### config.mk
export PLATFORM = ihp-sg13g2
export DESIGN_NAME = text_line_writer
export DESIGN_NICKNAME = d
export VERILOG_FILES = /design/src/rtl/text_line_writer.sv
export SDC_FILE = /design/constraint.sdc
export NUM_CORES = 1
export LEC_CHECK = 0
export BUFFER_PORTS_ARGS = -buffer_cell sg13g2_buf_2
export CAP_MARGIN = 20
export CELL_PAD_IN_SITES_DETAIL_PLACEMENT = 1
export CELL_PAD_IN_SITES_GLOBAL_PLACEMENT = 1
export CORE_ASPECT_RATIO = 1.75
export CORE_MARGIN = 20
export CORE_UTILIZATION = 45
export CTS_BUF_LIST = sg13g2_buf_2 sg13g2_buf_4 sg13g2_buf_8
export DETAILED_ROUTE_END_ITERATION = 10
export GPL_TIMING_DRIVEN = 0
export HOLD_SLACK_MARGIN = 0.05
export PLACE_DENSITY = 0.84
export REMOVE_ABC_BUFFERS = 1
export SYNTH_ARGS = -nofsm -noshare
export SYNTH_HDL_FRONTEND = slang
export SYNTH_SLANG_ARGS = --single-unit
### constraint.sdc
create_clock -name clk -period 2.08 [get_ports clk]
set_input_delay 0.416 -clock clk [delete_from_list [all_inputs] [get_ports clk]]
set_output_delay 0.416 -clock clk [all_outputs]
set_load 0.005 [all_outputs]
### src/rtl/text_line_writer.sv
// rtl/text_line_writer.sv - ASCII byte stream to glyph-offset text-cell RAM writer
// Owns cursor movement, wrap, backspace, CR and form-feed clear; renderers read cells back.
module text_line_writer #(
    parameter int NUM_CELLS = 16,
    parameter int CELL_W    = $clog2(NUM_CELLS)
) (
    input  logic              clk,
    input  logic              rst,
    input  logic              in_valid,
    output logic              in_ready,
    input  logic [7:0]        in_data,
    input  logic [CELL_W-1:0] rd_cell,
    output logic [8:0]        rd_offset,
    output logic [CELL_W-1:0] cursor,
    output logic              wrapped,
    output logic              busy
);

    localparam logic [CELL_W-1:0] LAST  = CELL_W'(NUM_CELLS - 1);
    localparam logic [CELL_W-1:0] ONE   = CELL_W'(1);
    localparam logic [8:0]        SPACE = 9'h100;

    typedef enum logic {
        S_CLEAR = 1'b0,
        S_IDLE  = 1'b1
    } state_t;

    state_t            state;
    state_t            state_nx;
    logic [CELL_W-1:0] clr_idx;
    logic [8:0]        mem [NUM_CELLS];

    logic              accept;
    logic              is_cr;
    logic              is_bs;
    logic              is_ff;
    logic              is_char;
    logic              rd_in_range;
    logic              wr_en;
    logic [CELL_W-1:0] wr_addr;
    logic [8:0]        wr_data;

    // Letters map by their low five bits, digits/punctuation by their low six;
    // everything else renders as the space glyph.
    function automatic logic [8:0] glyph(input logic [7:0] b);
        if ((b >= 8'h41 && b <= 8'h5A) || (b >= 8'h61 && b <= 8'h7A))
            return {1'b0, b[4:0], 3'b000};
        else if (b >= 8'h20 && b <= 8'h3F)
            return {b[5:0], 3'b000};
        else
            return SPACE;
    endfunction

    assign accept  = in_valid && (state == S_IDLE);
    assign is_cr   = (in_data == 8'h0D);
    assign is_bs   = (in_data == 8'h08);
    assign is_ff   = (in_data == 8'h0C);
    assign is_char = !(is_cr || is_bs || is_ff);

    always_ff @(posedge clk) begin
        if (rst)
            state <= S_CLEAR;
        else
            state <= state_nx;
    end

    always_comb begin
        state_nx = state;
        case (state)
            S_CLEAR: if (clr_idx == LAST) state_nx = S_IDLE;
            S_IDLE:  if (accept && is_ff) state_nx = S_CLEAR;
            default: state_nx = S_CLEAR;
        endcase
    end

    always_comb begin
        in_ready = 1'b0;
        busy     = 1'b0;
        wr_en    = 1'b0;
        wr_addr  = clr_idx;
        wr_data  = SPACE;
        case (state)
            S_CLEAR: begin
                busy  = 1'b1;
                wr_en = 1'b1;
            end
            S_IDLE: begin
                in_ready = 1'b1;
                if (in_valid) begin
                    if (is_bs) begin
                        if (cursor != '0) begin
                            wr_en   = 1'b1;
                            wr_addr = cursor - ONE;
                        end
                    end else if (is_char) begin
                        wr_en   = 1'b1;
                        wr_addr = cursor;
                        wr_data = glyph(in_data);
                    end
                end
            end
            default: busy = 1'b1;
        endcase
    end

    always_ff @(posedge clk) begin
        if (rst) begin
            cursor  <= '0;
            clr_idx <= '0;
            wrapped <= 1'b0;
        end else begin
            wrapped <= 1'b0;
            if (state == S_CLEAR) begin
                clr_idx <= (clr_idx == LAST) ? '0 : clr_idx + ONE;
            end else if (accept) begin
                if (is_cr) begin
                    cursor <= '0;
                end else if (is_ff) begin
                    cursor  <= '0;
                    clr_idx <= '0;
                end else if (is_bs) begin
                    if (cursor != '0)
                        cursor <= cursor - ONE;
                end else if (cursor == LAST) begin
                    cursor  <= '0;
                    wrapped <= 1'b1;
                end else begin
                    cursor <= cursor + ONE;
                end
            end
        end
    end

    // The reset cycle must not leave a half-finished write behind.
    always_ff @(posedge clk) begin
        if (!rst && wr_en)
            mem[wr_addr] <= wr_data;
    end

    generate
        if (NUM_CELLS == (1 << CELL_W)) begin : g_full_range
            assign rd_in_range = 1'b1;
        end else begin : g_part_range
            assign rd_in_range = (rd_cell <= LAST);
        end
    endgenerate

    // Non-blocking read alongside the write gives read-before-write on a shared cell.
    always_ff @(posedge clk) begin
        if (rst)
            rd_offset <= SPACE;
        else
            rd_offset <= rd_in_range ? mem[rd_cell] : SPACE;
    end

endmodule
# Word-level counts from Yosys, hierarchy flattened
# Memories as Yosys holds them, arrays and structs flattened. A register that Yosys moved wholly into a read port is not among the register bits.
# Cells that the tools add are included.
[totals] reg_bits=10 latch_bits=0 mem_bits_rw=144 romBits=0 wordCells=73 n_memories=1
[op_classes] addsub=3 multipliers=0 n_div=0 order_cmp=6 n_eq_ne=9 n_shift=0 n_mux=34 n_bitwise=2 n_reduce_logical=14
[memory_table] name="mem" words=16 width=9 rd=1 rd_clocked_by_memory_dff=1 write_ports=1 line_no="31" rtl="logic [8:0] mem [NUM_CELLS];"
[ops] cell="$mux W4" count=15
[ops] cell="$mux W9" count=6
[ops] cell="$eq A8 B4 Y1 const B" count=3
[ops] cell="$ge A8 B7 Y1 const B" count=2
[ops] cell="$le A8 B7 Y1 const B" count=2
[ops] cell="$mux W1" count=11
[ops] cell="$add A4 B1 Y4 const B" count=2
[ops] cell="$eq A4 B4 Y1 const B" count=2
[ops] cell="$ge A8 B6 Y1 const B" count=1
[ops] cell="$le A8 B6 Y1 const B" count=1
[ops] cell="$logic_and A1 B1 Y1" count=6
[ops] cell="$reduce_and A3 Y1" count=2
[ops] cell="$reduce_or A6 Y1" count=1
[ops] cell="$ne A2 B1 Y1 const B" count=2
[ops] cell="$ne A4 B2 Y1 const B" count=1
[ops] cell="$pmux W1 S2" count=2
[ops] cell="$reduce_bool A4 Y1" count=1
[ops] cell="$sub A4 B1 Y4 const B" count=1
[ops] cell="$logic_or A1 B1 Y1" count=3
[ops] cell="$ne A2 B2 Y1 const B" count=1
[ops] cell="$not A1 Y1" count=2
[ops] cell="$logic_not A1 Y1" count=1

# Longest topological paths before layout
# Gate-level depths: netlist (run 1).
[logic_depth] ltp_word=10 depth_mapped=11 mapped_depth_nobuf=7

# Worst setup path before layout (run 1)
# Ideal clock, no wire load.
[synth_path] path_type="input-to-reg" start="in in_data[1]" end="mem mem[10][3]" setup_ps=122 arrival_ps=1596 required_ps=1958 slack_ps=362 path_stages=9 path_cell_list="buf_8 or3_1 nor3_2 mux2_1 a21o_1 nand4_1 buf_4 nor3_2 mux2_1"
[synth_via] elab_chain_cells=10
[synth_lines] element="start, declared" line_no="11" rtl="input logic [7:0] in_data,"
[synth_lines] element="branches (longest 10 deep; another with $ge A8 B6 Y1)"
[synth_lines] element="end, declared" line_no="31"
# Several ways; the timed one is not identified.

# Worst setup path in the final report (run 1)
[layout_path] start="in in_data[2]" end="mem mem[12][3]"
# The elaborated chain is that of the path after synthesis.

==> results.toml, run 1 <==
[timing]
max-slew-margin-rel_pct = 84.4
number_of_max_fanout_violations_in_the_final_report = 1
setup_viol_count_final = 0
clock_skew_ns = 0.00615
fmax_mhz = 520
final_slew_violations = 0
timing_hold_violations_final = 0
timing.final.crit_share_pct = 92.5
worst_pin_slew_ns = 0.392
finalCriticalPeriod_ns = 1.92
rsz0062_at_grt = "false"
fin_ws_ns = 0.155

[floorplanning]
num_io_pins = 31
die_area_sq_um = 37000
core_region_area_sq_um = 22400
floorplan.initialDensity_pct = 45.9
die_h_um = 240
fp.dieW_um = 154
nWellTaps = 0
rows = 52

[drt]
route.antenna.remaining_nets = 0
detail_route.vias_per_cell = 6.29
detail_route.wirelength_um = 18800
num_vias = 3700
route.detailed.drc = 0
dr.pass1.iters = 4
wire_per_inst_um = 32.0
drt_iter0_markers = 221

[power]
sw_frac_of_total_pct = 14.4
comb_power_share_pct = 5.1
pint_w = 0.00364
clock_power_share_pct = 25.8
vdd_ir_drop_max_uv = 5750
pwr-share-seq_pct = 69.2
static-leakage-power_nw = 673
power_per_cell_area_nw_per_um2 = 364
power_switching_w = 0.000612
totalPowerFinal_w = 0.00426

[synth]
avgSynthCellArea_sq_um = 23.8
yosys_warnings = 1
fraction_of_the_mapped_netlist_area_in_simple_logic_gates_pct = 9.71
postSynthCellCount = 432
synth.cells.most_frequent = "112 x sg13g2_dfrbpq_1, 98 x sg13g2_mux2_1, 30 x sg13g2_mux4_1"
synth.ff_latch_count = 112
synth.top_cells.by_area = "sg13g2_dfrbpq_1 53%, sg13g2_mux2_1 17%, sg13g2_mux4_1 11%"
yosysSeqAreaShare_pct = 53.5
synth_top_area_cell = "sg13g2_dfrbpq_1"
xor_and_xnor_area_share_after_synthesis_pct = 0.283
postSynth.topFlopCell = "sg13g2_dfrbpq_1"
multiplexer_area_fraction_after_synthesis_pct = 28.5
synth-compound-area-share_pct = 3.64
synth.cell_area_sq_um = 10300
post-synth-top-area-fraction_pct = 53.5
yosysUniqueCellTypes = 38
synth_comb_area_leader = "multiplexers"
synth_most_common_cell = "sg13g2_dfrbpq_1"

[worst_setup_path]
cp_slowest_stage_delay_ns = 0.31
reg2regPathDepth = 8
endpoint_kind = "flop"
internal_reg_to_reg_setup_slack_ns = 0.17
path_cells = "buf_2, buf_1, nor3_2, a221oi_1, nor2_2, a21oi_2, or2_1, nand2b_1, mux2_1"
critical_path_required_ns = 2.20
crit_type = "in2reg"
worst_setup_path_startpoint = "in_data[2]"
critical_path_peak_fanout = 8
crit-reg2reg-capture = "mem[12][3]"
launching_point_of_the_worst_reg2reg_path = "cursor[0]"
worst_setup_endpoint = "mem[12][3]"
cp_slowest_cell = "sg13g2_nand2b_1"
worstSetupStartpointType = "primary input"
timing.critical_path.arrival_ns = 2.04

[run_status]
run_status = "complete, but fails checks"
violated_checks = "fanout limit"

[finish]
fin_util_pct = 52.3
n_fill_cell = 1393
fin_nets = 605
seq_area_sq_um = 5490
multi_input_area_sq_um = 4320
area_growth_from_synthesis_to_final_layout_pct = 13.9
layout-drive-gt1-share_pct = 12.6
num_antenna_cells = 0

[placement]
dp_slack_ns = -0.264
detailedPlacementHpwl_um = 15000
input_output_buffers = 27
finalWeightedCongestion = 0.525

[cts]
clock_tree_from_tritoncts = "done"
worstSkewPairLatency_ns = 0.24
cts.sinks = 112
ctsHtreeMaxLevel = 4
clockRootBuffer = "sg13g2_buf_8"
holdBufCountCts = 0
numCtsBuffers = 17
maximum_buffer_depth_of_the_clock_tree = 2
worst_setup_hold_path_clk_slew_ns = 0.03

[global_routing]
gr_overflow_total = 0
antenna_found_initial = 0
first_global_vias = 3955
grt_use_metal4_pct = 0.0492
grt_first_pass_wirelength_um = 29300
grt_start_max_net_pins = 17
busiest_layer = "Metal2"
grtUsagemetal3_pct = 9.46
track_usage_pct = 7.26
globalRoutemetal2Util_pct = 20.9

[flow_run]
maxCapViolCount = 0

[worst_hold_path]
timing.hold.worst.class = "reg2reg"
worstHoldPathCells = 1
-- repair_timing --
| action | CTS | global route |
|---|---|---|
| gates resized for setup | 0 | 0 |
| hold endpoints to repair | 0 | 0 |
| setup buffers | 1 | 6 |
| pin swaps | 1 | 3 |
| endpoints found under the setup margin | 6 | 57 |
-- how the worst min path moves through the flow --
stage,startpoint,end,slack (ns)
floorplan,mem[6][5],mem[6][5],0.30
global placement,mem[13][3],mem[13][3],0.31
detailed placement,mem[2][5],mem[2][5],0.31
CTS,mem[2][5],mem[2][5],0.32
global route,mem[8][5],mem[8][5],0.32
finish,mem[0][4],mem[0][4],0.32
-- power by group through the flow --
stage                     Sequential, W  Combinational, W  Clock, W
after global routing            0.00294          0.000232   0.00118
after global placement          0.00297          0.000196         0
after detailed placement        0.00297          0.000204         0
after CTS                       0.00294          0.000205   0.00111
after floorplan                 0.00297          0.000136         0
final                           0.00294          0.000215   0.00110
-- worst max-delay path, delay by kind of cell --
family          cells  cell delay, ns
compound gates      2            0.35
buf+inv             2            0.20
simple gates        4            0.86
mux                 1            0.20
-- cells in the final DEF (no fill, tap or decap), types with 8 or more instances in the layout --
cell type	count
sg13g2_dfrbpq_1	112
sg13g2_tiehi	112
sg13g2_mux2_1	98
sg13g2_buf_1	35
sg13g2_mux4_1	30
sg13g2_buf_2	27
sg13g2_buf_8	20
sg13g2_and2_1	17
sg13g2_nor2_1	15
sg13g2_o21ai_1	14
sg13g2_nand2_1	11
sg13g2_a21oi_1	11
sg13g2_inv_1	8
-- area by class of cell --
cell class / instances / area share [%]
Sequential cell: 112 / 46.9
Clock buffer: 17 / 3.43
Timing Repair Buffer: 67 / 5.12
Inverter: 9 / 0.435
Multi-Input combinational cell: 268 / 36.9
Tie cell: 115 / 7.14
-- registers in the layout (all words and copies together), names as in the netlist --
| register | flops |
|---|---|
| cursor | 4 |
| mem | 96 |
| state | 1 |
| rd_offset | 6 |
| clr_idx | 4 |
| wrapped | 1 |
-- routing by layer --
layer	routed length [um]	vias to the layer above
Metal5	0	-
Metal4	414	0
Metal3	6750	71
Metal2	11600	1760
Metal1	-	1869
-- logic make-up (layout without fill, tap and decap cells) --
| group | after synthesis | in the layout |
|---|---|---|
| buffers and inverters | 50 | 93 |
| flip-flops | 112 | 112 |
| other | 2 | 115 |
| XOR/XNOR | 2 | 2 |
| AO/OA/AOI/OAI | 37 | 37 |
| AND/OR/NAND/NOR | 101 | 101 |
| multiplexers | 128 | 128 |
-- per-stage QoR --
stage | cells | hold slack (ns) | setup TNS, ns | cell area [sq um]
2_1_floorplan | 504 | 0.299 | 0 | 10700
3_3_place_gp | 531 | 0.308 | -1.14 | 10900
3_5_place_dp | 564 | 0.309 | -9.38 | 11200
4_1_cts | 582 | 0.321 | 0 | 11600
5_1_grt | 588 | 0.323 | 0 | 11700
6_report | 588 | 0.317 | 0 | 11700
Note: power is estimated with default switching activity, not from simulation.
==> run 2: changes to the inputs <==
clock period = 2.45 ns   (was 2.08 ns; I/O delays follow)
==> run 2 against run 1 <==
  * The run still ends with fanout limit unresolved
  * Via count fell by 1.6%
  * Largest power group unchanged
  * Routed wire length shrank 0.31%
  * Sequential power decreased by 15%
  * Clock power shrank 15%
  * Hold slack hardly changed
  * Register-to-register slack gained 0.15 ns
  * Cell area decreased by 0.98%
  * First-iteration DRC count is 17% lower
==> results.toml, run 2 (synthesis results as in run 1) <==
[finish]
area_growth_from_synthesis_to_final_layout_pct = 12.8
largest_reg_flops = 96
fin_nets = 598
fin_util_pct = 51.8
layout-drive-gt1-share_pct = 11.9
max_flop_register = "mem"
biggestRegsByFlops = "mem: 96 flops, rd_offset: 6 flops"
most-common-layout-cells = "112 x sg13g2_dfrbpq_1, 112 x sg13g2_tiehi, 98 x sg13g2_mux2_1"
n_fill_cell = 1395
num_antenna_cells = 0
final-instance-count-excl-fill = 581

[floorplanning]
floorplan.initialDensity_pct = 45.9
nWellTaps = 0
core_region_area_sq_um = 22400
die_area_sq_um = 37000
fp.dieW_um = 154
rows = 52
die_h_um = 240
num_io_pins = 31

[run_status]
run_status = "complete, but fails checks"
violated_checks = "fanout limit"

[timing]
clock_skew_ns = 0.00575
timing.final.crit_share_pct = 90.5
hold-worst-slack_ns = 0.317
finalCriticalPeriod_ns = 2.22
max-slew-margin-rel_pct = 84.0
final_slew_violations = 0
fin_ws_ns = 0.233
setup_viol_count_final = 0
fmax_mhz = 451
final.setup.tns_ns = 0
rsz0062_at_grt = "false"
number_of_max_fanout_violations_in_the_final_report = 1
timing_hold_violations_final = 0
worst_pin_slew_ns = 0.401

[cts]
holdBufCountCts = 0
postCtsSetupRepairBufs = 0
cts.sinks = 112
worstSkewPairLatency_ns = 0.24
worst_setup_hold_path_clk_slew_ns = 0.03
ctsHtreeMaxLevel = 4
clockRootBuffer = "sg13g2_buf_8"
maximum_buffer_depth_of_the_clock_tree = 2
cts_repair_resize_count = 0
clock_tree_from_tritoncts = "done"
numCtsBuffers = 17

[global_routing]
first_global_vias = 3953
grt_first_pass_wirelength_um = 29300
antenna_found_initial = 0
gr_overflow_total = 0
grt_start_max_net_pins = 17
track_usage_pct = 7.26

[worst_hold_path]
worstHoldPathCells = 1
timing.hold.worst.class = "reg2reg"
hold_end = "mem[0][4]"
timing.hold.worst.start = "mem[0][4]"

[drt]
wire_per_inst_um = 32.3
num_vias = 3641
detail_route.wirelength_um = 18800
route.antenna.remaining_nets = 0
route.detailed.drc = 0
drt_iter0_markers = 184
dr.pass1.iters = 4
detail_route.vias_per_cell = 6.27

[worst_setup_path]
cp_slowest_cell = "sg13g2_nor3_2"
cp_slowest_stage_delay_ns = 0.42
critPathMostFrequentCell = "sg13g2_nor3_2"
path_cells = "buf_2, buf_1, nor3_2, a221oi_1, or3_1, o21ai_1, nand4_1, nor3_2, mux2_1"
crit_type = "in2reg"
critical_path_peak_fanout = 8
launching_point_of_the_worst_reg2reg_path = "cursor[2]"
reg2regPathDepth = 8
worstSetupStartpointType = "primary input"
critical_path_required_ns = 2.57
timing.critical_path.arrival_ns = 2.33
endpoint_kind = "flop"
internal_reg_to_reg_setup_slack_ns = 0.32
crit-reg2reg-capture = "mem[10][8]"

[placement]
input_output_buffers = 27
dp_slack_ns = 0.0322
detailedPlacementHpwl_um = 15000
dp.cells = 564
finalWeightedCongestion = 0.525

[flow_run]
maxCapViolCount = 0

[power]
static-leakage-power_nw = 679
power_per_cell_area_nw_per_um2 = 312
vdd_ir_drop_max_uv = 4880
==> run 2: changes by cell type in the layout (fill, tap and decap cells not counted), sizes merged <==
cell | previous run | this run
buf | 84 | 77
==> run 2: worst max path at each step <==
stage	startpoint	end	slack, ns	cells after the start
2_1_floorplan	in_data[1]	mem[10][8]	0.60	7
3_3_place_gp	in_data[1]	mem[10][8]	0.18	8
3_5_place_dp	in_data[2]	mem[10][3]	0.03	9
4_1_cts	in_data[2]	mem[10][3]	0.28	9
5_1_grt	in_data[2]	mem[10][8]	0.11	9
6_report	in_data[2]	mem[10][8]	0.23	9
==> run 2: layout make-up <==
class,count,area [sq um],area share (%)
Timing Repair Buffer,60,484,4.18
Tie cell,115,835,7.21
Sequential cell,112,5490,47.4
Inverter,9,50.8,0.439
Multi-Input combinational cell,268,4320,37.3
Clock buffer,17,401,3.46
==> run 2: per-layer routing <==
| layer | wire [um] | vias to the layer above | part of all wire, % | track usage (%) |
|---|---|---|---|---|
| Metal1 | - | 1852 | - | - |
| Metal3 | 6790 | 71 | 36 | 9.46 |
| Metal4 | 608 | 0 | 3.2 | 0.0492 |
| Metal2 | 11300 | 1718 | 61 | 20.9 |
| Metal5 | 0 | - | 0 | 0 |
==> run 2: through the flow <==
step                power (W)  instance area, sq um
floorplan             0.00264                 10700
global placement      0.00269                 10900
detailed placement    0.00270                 11200
CTS                   0.00362                 11600
global route          0.00370                 11600
finish                0.00361                 11600
==> run 2: critical path, delay by kind of cell <==
kind	cells	cell delay [ns]
AO/OA/AOI/OAI	2	0.25
multiplexers	1	0.25
AND/OR/NAND/NOR	4	1.14
buffers and inverters	2	0.20
==> run 2: power breakdown <==
| part | switching, W | internal [W] | total (W) |
|---|---|---|---|
| sequential | 0.00000879 | 0.00249 | 0.00250 |
| combinational | 0.0000852 | 0.0000944 | 0.000180 |
| clock | 0.000423 | 0.000506 | 0.000930 |
==> run 3: changes to the inputs <==
PLACE_DENSITY = 0.79   (was 0.84)
==> run 3 against run 2 <==
  * Register-to-register slack gained 0.04 ns
  * Sequential power is essentially flat
  * Total power is essentially flat
  * Via count grew 1.7%
  * Largest power group unchanged
  * Setup slack lost 0.013 ns
  * Combinational power is essentially flat
  * Critical path type unchanged
  * The flow still finishes with violations (fanout limit)
  * Critical endpoint is now mem[10][5]
  * Clock-buffer cell count is the same
==> results.toml, run 3 (synthesis results as in run 1) <==
[run_status]
run_status = "complete, but fails checks"
violated_checks = "fanout limit"

[finish]
fin_nets = 598
n_fill_cell = 1375
fin_util_pct = 51.8
largest_reg_flops = 96
biggestRegsByFlops = "mem: 96 flops, rd_offset: 6 flops"
final-instance-count-excl-fill = 581
num_antenna_cells = 0
area_growth_from_synthesis_to_final_layout_pct = 12.8
non_filler_cell_area_final_sq_um = 11600
most-common-layout-cells = "112 x sg13g2_dfrbpq_1, 112 x sg13g2_tiehi, 98 x sg13g2_mux2_1"
max_flop_register = "mem"
layout-drive-gt1-share_pct = 11.9

[drt]
wire_per_inst_um = 33.0
detail_route.wirelength_um = 19200
drt_iter0_markers = 250
dr.pass1.iters = 4
route.detailed.drc = 0
num_vias = 3702
detail_route.vias_per_cell = 6.37
route.antenna.remaining_nets = 0

[floorplanning]
nWellTaps = 0
fp.dieW_um = 154
die_h_um = 240
floorplan.initialDensity_pct = 45.9
rows = 52
die_area_sq_um = 37000
core_region_area_sq_um = 22400
num_io_pins = 31

[timing]
final.setup.tns_ns = 0
worst_pin_slew_ns = 0.446
timing.final.crit_share_pct = 91.0
finalCriticalPeriod_ns = 2.23
max-slew-margin-rel_pct = 82.2
fmax_mhz = 448
rsz0062_at_grt = "false"
fin_ws_ns = 0.220
number_of_max_fanout_violations_in_the_final_report = 1
setup_viol_count_final = 0
final_slew_violations = 0
clock_skew_ns = 0.00952
timing_hold_violations_final = 0

[placement]
placed_area_sq_um = 11200
dp_slack_ns = 0.0101
finalWeightedCongestion = 0.515
dp.cells = 564
detailedPlacementHpwl_um = 15300
input_output_buffers = 27

[cts]
clock_tree_from_tritoncts = "done"
postCtsSetupRepairBufs = 0
worst_setup_hold_path_clk_slew_ns = 0.03
maximum_buffer_depth_of_the_clock_tree = 2
clockRootBuffer = "sg13g2_buf_8"
ctsHtreeMaxLevel = 4
cts_repair_resize_count = 0
numCtsBuffers = 17
cts.sinks = 112
holdBufCountCts = 0
worstSkewPairLatency_ns = 0.24

[power]
static-leakage-power_nw = 686
power_per_cell_area_nw_per_um2 = 312
vdd_ir_drop_max_uv = 3010

[worst_setup_path]
crit_type = "in2reg"
worstSetupStartpointType = "primary input"
critical_path_peak_fanout = 8
timing.critical_path.arrival_ns = 2.34
critical_path_required_ns = 2.56
endpoint_kind = "flop"

[global_routing]
grt_start_max_net_pins = 17
antenna_found_initial = 0
first_global_vias = 3893
grt_first_pass_wirelength_um = 29500
track_usage_pct = 7.31
gr_overflow_total = 0

[worst_hold_path]
timing.hold.worst.class = "reg2reg"

[flow_run]
maxCapViolCount = 0
==> run 3: cell counts in the layout (fill, tap and decap cells not counted) <==
Identical to the previous run, type by type.
==> run 3: critical path, stage by stage <==
cell and delay, ns:
sg13g2_buf_2 0.06, sg13g2_buf_1 0.14, sg13g2_or3_1 0.19, sg13g2_nor3_2 0.15, sg13g2_mux2_1 0.21, sg13g2_a21o_1 0.16, sg13g2_nand4_1 0.31, sg13g2_nor3_2 0.40
sg13g2_mux2_1 0.24
==> run 3: cell type report <==
cell class	count	area, sq um	area share [%]
Inverter	9	50.8	0.439
Tie cell	115	835	7.21
Multi-Input combinational cell	268	4320	37.3
Sequential cell	112	5490	47.4
Timing Repair Buffer	60	484	4.18
Clock buffer	17	401	3.46
==> run 3: through the flow <==
step / total power [W] / hold WS, ns
CTS: 0.00362 / 0.321
global placement: 0.00269 / 0.308
global route: 0.00370 / 0.330
finish: 0.00361 / 0.320
floorplan: 0.00264 / 0.299
detailed placement: 0.00270 / 0.309
==> run 3: where the power goes <==
| group | internal [W] | switching, W |
|---|---|---|
| clock | 0.000506 | 0.000426 |
| combinational | 0.0000943 | 0.0000852 |
| sequential | 0.00249 | 0.00000900 |
| total | 0.00309 | 0.000520 |
==> run 3: final timing paths <==
| kind | startpoint | to | slack [ns] | depth (start not counted) |
|---|---|---|---|---|
| max | in_data[2] | mem[10][5] | 0.22 | 9 |
| max reg2reg | cursor[0] | mem[10][5] | 0.36 | 8 |
| min | mem[13][4] | mem[13][4] | 0.32 | 1 |
| min reg2reg | mem[13][4] | mem[13][4] | 0.32 | 1 |
==> run 3: per-layer routing <==
| layer | routed length, um | global-route usage (%) | vias to the layer above |
|---|---|---|---|
| Metal4 | 533 | 0.111 | 2 |
| Metal5 | 15 | 0 | - |
| Metal2 | 11800 | 21.7 | 1756 |
| Metal1 | - | - | 1864 |
| Metal3 | 6790 | 8.99 | 80 |
